File: src/rtl/read_module.sv
// Sequential memory reader: issues one address per cycle from a latched base and
// captures the returned words into a scalar or a packed LANES-wide vector result.
module read_module #(
  parameter int unsigned LANES  = 20,
  parameter int unsigned WIDTH  = 10,
  parameter int unsigned ADDR_W = 6
) (
  input  logic                     i_clk,
  input  logic                     i_rst_n,
  input  logic                     i_start,
  input  logic                     i_op_type,
  input  logic [ADDR_W-1:0]        i_base_address,
  output logic [ADDR_W-1:0]        o_read_address,
  output logic                     o_read_en,
  input  logic [WIDTH-1:0]         i_read_data,
  output logic [WIDTH-1:0]         o_scalar_data,
  output logic [LANES*WIDTH-1:0]   o_vector_data,
  output logic                     o_busy,
  output logic                     o_finished
);

  localparam int unsigned IDX_W = (LANES > 1) ? $clog2(LANES) : 1;

  typedef enum logic [1:0] {
    S_IDLE  = 2'd0,
    S_ISSUE = 2'd1,
    S_DRAIN = 2'd2
  } state_t;

  state_t                   r_state,        w_state;
  logic                     r_op,           w_op;
  logic [ADDR_W-1:0]        r_base,         w_base;
  logic [IDX_W-1:0]         r_idx,          w_idx;
  logic                     r_p1_v,         w_p1_v;
  logic [IDX_W-1:0]         r_p1_idx,       w_p1_idx;
  logic [ADDR_W-1:0]        r_read_address, w_read_address;
  logic                     r_read_en,      w_read_en;
  logic [WIDTH-1:0]         r_scalar_data,  w_scalar_data;
  logic [LANES*WIDTH-1:0]   r_vector_data,  w_vector_data;
  logic                     r_busy,         w_busy;
  logic                     r_finished,     w_finished;
  logic [IDX_W-1:0]         w_idx_inc;
  logic                     w_last;

  assign o_read_address = r_read_address;
  assign o_read_en      = r_read_en;
  assign o_scalar_data  = r_scalar_data;
  assign o_vector_data  = r_vector_data;
  assign o_busy         = r_busy;
  assign o_finished     = r_finished;

  assign w_idx_inc = IDX_W'(r_idx + IDX_W'(1));
  assign w_last    = r_op ? (r_idx == IDX_W'(LANES - 1)) : 1'b1;

  always_ff @(posedge i_clk or negedge i_rst_n) begin
    if (!i_rst_n) begin
      r_state        <= S_IDLE;
      r_op           <= 1'b0;
      r_base         <= '0;
      r_idx          <= '0;
      r_p1_v         <= 1'b0;
      r_p1_idx       <= '0;
      r_read_address <= '0;
      r_read_en      <= 1'b0;
      r_scalar_data  <= '0;
      r_vector_data  <= '0;
      r_busy         <= 1'b0;
      r_finished     <= 1'b0;
    end else begin
      r_state        <= w_state;
      r_op           <= w_op;
      r_base         <= w_base;
      r_idx          <= w_idx;
      r_p1_v         <= w_p1_v;
      r_p1_idx       <= w_p1_idx;
      r_read_address <= w_read_address;
      r_read_en      <= w_read_en;
      r_scalar_data  <= w_scalar_data;
      r_vector_data  <= w_vector_data;
      r_busy         <= w_busy;
      r_finished     <= w_finished;
    end
  end

  always_comb begin
    w_state        = r_state;
    w_op           = r_op;
    w_base         = r_base;
    w_idx          = r_idx;
    w_read_address = r_read_address;
    w_read_en      = r_read_en;
    w_scalar_data  = r_scalar_data;
    w_vector_data  = r_vector_data;
    w_busy         = r_busy;
    w_finished     = 1'b0;
    // Memory returns data one cycle after the address is registered, so the
    // issue slot (en, idx) is delayed one stage to line up with i_read_data.
    w_p1_v         = r_read_en;
    w_p1_idx       = r_idx;

    if (r_p1_v) begin
      if (r_op) begin
        for (int k = 0; k < int'(LANES); k++) begin
          if (r_p1_idx == IDX_W'(k)) w_vector_data[k*WIDTH +: WIDTH] = i_read_data;
        end
      end else begin
        w_scalar_data = i_read_data;
      end
    end

    case (r_state)
      S_IDLE: begin
        if (i_start) begin
          w_op           = i_op_type;
          w_base         = i_base_address;
          w_idx          = '0;
          w_read_address = i_base_address;
          w_read_en      = 1'b1;
          w_busy         = 1'b1;
          w_state        = S_ISSUE;
        end
      end
      S_ISSUE: begin
        if (w_last) begin
          w_read_en = 1'b0;
          w_state   = S_DRAIN;
        end else begin
          w_idx          = w_idx_inc;
          w_read_address = ADDR_W'(r_base + ADDR_W'(w_idx_inc));
        end
      end
      S_DRAIN: begin
        w_finished = 1'b1;
        w_busy     = 1'b0;
        w_state    = S_IDLE;
      end
      default: w_state = S_IDLE;
    endcase
  end

endmodule
File: config.mk
export PLATFORM = ihp-sg13g2
export DESIGN_NAME = read_module
export DESIGN_NICKNAME = d
export VERILOG_FILES = /design/src/rtl/read_module.sv
export SDC_FILE = /design/constraint.sdc
export NUM_CORES = 1
export LEC_CHECK = 0
export ABC_CLOCK_PERIOD_IN_PS = 1100
export BUFFER_PORTS_ARGS = -buffer_cell sg13g2_buf_4
export CORE_AREA = 18 18 211 214
export DETAILED_ROUTE_END_ITERATION = 10
export DIE_AREA = 0 0 229 232
export HOLD_SLACK_MARGIN = 0.02
export PLACE_DENSITY_LB_ADDON = 0.08
export SLEW_MARGIN = 0
export SYNTH_ARGS = -nofsm -noshare
export SYNTH_HDL_FRONTEND = slang
export SYNTH_SLANG_ARGS = --single-unit
File: constraint.sdc
create_clock -name i_clk -period 1.1 [get_ports i_clk]
set_input_delay 0 -clock i_clk [delete_from_list [all_inputs] [get_ports i_clk]]
set_output_delay 0 -clock i_clk [all_outputs]
set_load 0.01 [all_outputs]
==> impl_metrics.env <==
export IMPL_detail_route_vias_per_cell=5.96
export IMPL_rows=51
export IMPL_run_status="finished with violations"
export IMPL_worst_endpoint_required_ps=1270
export IMPL_cts_sinks=239
export IMPL_routabilityCongestion=0.551
export IMPL_synthesis_area_um2=17500
export IMPL_die_x_um=229
export IMPL_post_route_cell_area_um2=24200
export IMPL_powerDensity_nw_per_um2=1190
export IMPL_initial_standard_cell_utilization_of_the_core_pct=47.2
export IMPL_root_buffer="buf_8"
export IMPL_core_um2=37100
export IMPL_failed_checks="setup timing"
export IMPL_startpoint_type="flop"
export IMPL_insertion_delay_of_the_later_clocked_pin_in_the_worst_skew_pair_ps=290
export IMPL_synth_fp_nets=666
export IMPL_p_leak_nw=1050
export IMPL_place_ws_ps=-55.6
export IMPL_fin_total_pwr_mw=28.8
export IMPL_min_period_over_period_pct=101
export IMPL_routed_via_count=6228
export IMPL_ys_ff_latch=239
export IMPL_irDropWorstVdd_mv=27.3
export IMPL_io_buffers=238
export IMPL_grt_max_degree=9
export IMPL_fillers=1655
export IMPL_dr_pass1_iters=4
export IMPL_final_layout_size_suffix_gt1_share_pct=36.7
export IMPL_cts_htree_levels=3
export IMPL_worst_setup_path_startpoint="r_idx[0]$_DFFE_PN0P_"
export IMPL_per_instance_average_area_after_synthesis_um2=27.1
export IMPL_clk_path_buf_depth=3
export IMPL_die_area_um2=53100
export IMPL_num_tap_cells=0
export IMPL_global_route_wire_length_before_repair_mm=57.5
export IMPL_timing_final_hold_violations=0
export IMPL_transition_time_at_the_pin_with_the_least_slew_margin_ps=257
export IMPL_reg2reg_depth=7
export IMPL_hpwl_mm=30.5
export IMPL_fanout_violations=0
export IMPL_fin_ws_ps=-10.2
export IMPL_drt_first_iter_violations=236
export IMPL_cap_viol_max_count=0
export IMPL_route_antenna_remaining_nets=0
export IMPL_dpl_instance_area_um2=21800
export IMPL_yosys_cell_types_count=33
export IMPL_crit_path_max_fanout=8
export IMPL_globalRouteOverflowTotal=0
export IMPL_setup_tns_final_ps=-11.9
export IMPL_grt_antenna_before_repair=0
export IMPL_final_max_slew_viol_count=0
export IMPL_area_delta_synth_final_pct=37.9
export IMPL_synthesis_yosys_warnings=1
export IMPL_criticalPathCategory="flop to flop"
export IMPL_aggregate_global_route_resource_usage_pct=9.63
export IMPL_max_freq_mhz=901
export IMPL_clock_tree_from_tritoncts="done"
export IMPL_synth_seq_area_share_pct=66.8
export IMPL_drc_errors=0
export IMPL_drt_total_wl_mm=39.2
export IMPL_post_layout_minimum_cycle_time_ps=1110
export IMPL_worst_setup_path_end_kind="flop"
export IMPL_ioPinCount=239
export IMPL_rsz0062_at_grt="true"
export IMPL_die_height_um=232
export IMPL_fin_nets=1064
export IMPL_post_synth_inst_count=646
export IMPL_remaining_max_slew_budget_at_the_tightest_pin_pct=89.7
export IMPL_critical_register_to_register_path_startpoint="r_idx[0]$_DFFE_PN0P_"
export IMPL_routed_wire_length_per_instance_um=37.5
export IMPL_skew_ps=10.4
export IMPL_arrival_ps=1280
export IMPL_cts_clk_slew_worst_paths_ps=20
export IMPL_timing_hold_worst_class="primary input to async pin"
export IMPL_cts_inserted_buffers=39
export IMPL_first_global_vias=6997
export IMPL_endpoints_failing_setup=3
export IMPL_n_antenna_cell=0
-- metal layers --
metal | wire (µm) | vias up | global-route usage, %
Metal1 | - | 3243 | -
Metal2 | 20300 | 2944 | 22.2
Metal3 | 18800 | 41 | 16.7
Metal4 | 150 | 0 | 0
Metal5 | 0 | - | 0
-- what timing repair did --
item / CTS / global route
endpoints found under the hold margin: 56 / 5
pin swaps: 1 / 18
hold buffers: 16 / 1
setup buffers: 3 / 16
endpoints found under the setup margin: 147 / 195
resized for setup: 11 / 60
-- final timing paths --
kind	endpoint	slack, ps
worst max-delay path	o_read_address[3]$_DFFE_PN0P_	-10
worst min register to register	r_p1_idx[1]$_DFF_PN0_	230
min in group i_clk	o_vector_data[169]$_DFFE_PN0P_	100
max in group asynchronous	o_vector_data[191]$_DFFE_PN0P_	600
worst min-delay path	o_busy$_DFFE_PN0P_	60
worst max register to register	o_read_address[3]$_DFFE_PN0P_	-10
-- per-stage QoR --
step	cells	hold WS, ps	utilization, %
after floorplan	646	95.6	-
after global placement	967	182	58.6
after detailed placement	967	189	58.6
after CTS	1028	-80.7	64.0
after global routing	1045	44.1	65.2
final	1045	55.2	65.2
-- synthesized netlist by cell type --
cell type / number / area share [%]
o21ai_1: 18 / 0.93
nor3_1: 5 / 0.26
and4_1: 1 / 0.083
nor4_1: 1 / 0.062
dfrbpq_1: 239 / 67
buf_2: 13 / 0.67
and3_2: 1 / 0.072
nor3_2: 1 / 0.093
xnor2_1: 6 / 0.50
buf_4: 10 / 0.83
mux2_1: 216 / 22
nand3_1: 7 / 0.36
inv_4: 1 / 0.062
nand3b_1: 5 / 0.36
nor2b_1: 5 / 0.26
or3_1: 1 / 0.072
a22oi_1: 3 / 0.19
a21o_1: 3 / 0.22
buf_8: 6 / 0.81
nand4_1: 1 / 0.062
buf_16: 1 / 0.26
xor2_1: 4 / 0.33
nand2_1: 14 / 0.58
nor4_2: 1 / 0.12
nor2_2: 1 / 0.062
buf_1: 28 / 1.2
a221oi_1: 1 / 0.083
nand2b_1: 9 / 0.47
inv_1: 7 / 0.22
and2_2: 1 / 0.062
nor2_1: 24 / 0.99
a21oi_1: 11 / 0.57
nand2_2: 1 / 0.062
-- registers in the layout, summed over array words and instances, names as in the netlist --
register and cells:
o_vector_data 200, o_scalar_data 10, o_read_address 6, r_base 6
r_idx 5, r_p1_idx 5, r_state 2, o_busy 1
o_finished 1, o_read_en 1, r_op 1, r_p1_v 1
-- kinds of logic after synthesis --
| group | after synthesis | share of synthesized area [%] |
|---|---|---|
| DFF | 239 | 66.8 |
| muxes | 216 | 22.4 |
| and+or+nand+nor | 79 | 4.04 |
| buffers and inverters | 66 | 4.01 |
| AOI/OAI and AO/OA | 36 | 1.99 |
| xor gates and xnor gates | 10 | 0.828 |
-- cells in the final DEF, fill, tap and decap left out, types with 14 or more instances in the layout --
cell type	instances
buf_8	32
dlygate4sd3_1	17
buf_1	100
mux2_1	216
buf_4	246
dfrbpq_1	232
o21ai_1	18
buf_2	26
buf_16	35
nor2_2	14
-- final cells by class --
cell class	count	area, µm²	area share (%)
Clock buffer	41	1660	6.88
Clock inverter	1	5.44	0.0225
Inverter	8	49.0	0.203
Multi-Input combinational cell	341	5250	21.7
Sequential cell	239	11700	48.5
Timing Repair Buffer	415	5490	22.7
-- power by group --
| part | total (mW) | switching (mW) | internal [mW] |
|---|---|---|---|
| sequential | 15.5 | 0.986 | 14.6 |
| combinational | 5.98 | 2.36 | 3.62 |
| clock | 7.28 | 2.46 | 4.82 |
-- critical path, cell delays in order, from the launching register on --
cell      delay (ps)
dfrbpq_2         220
and3_2           180
buf_1             90
buf_2             80
xnor2_1           90
xnor2_1          100
o21ai_1          120
mux2_1           110
Note: power is estimated with default switching activity, not from simulation.
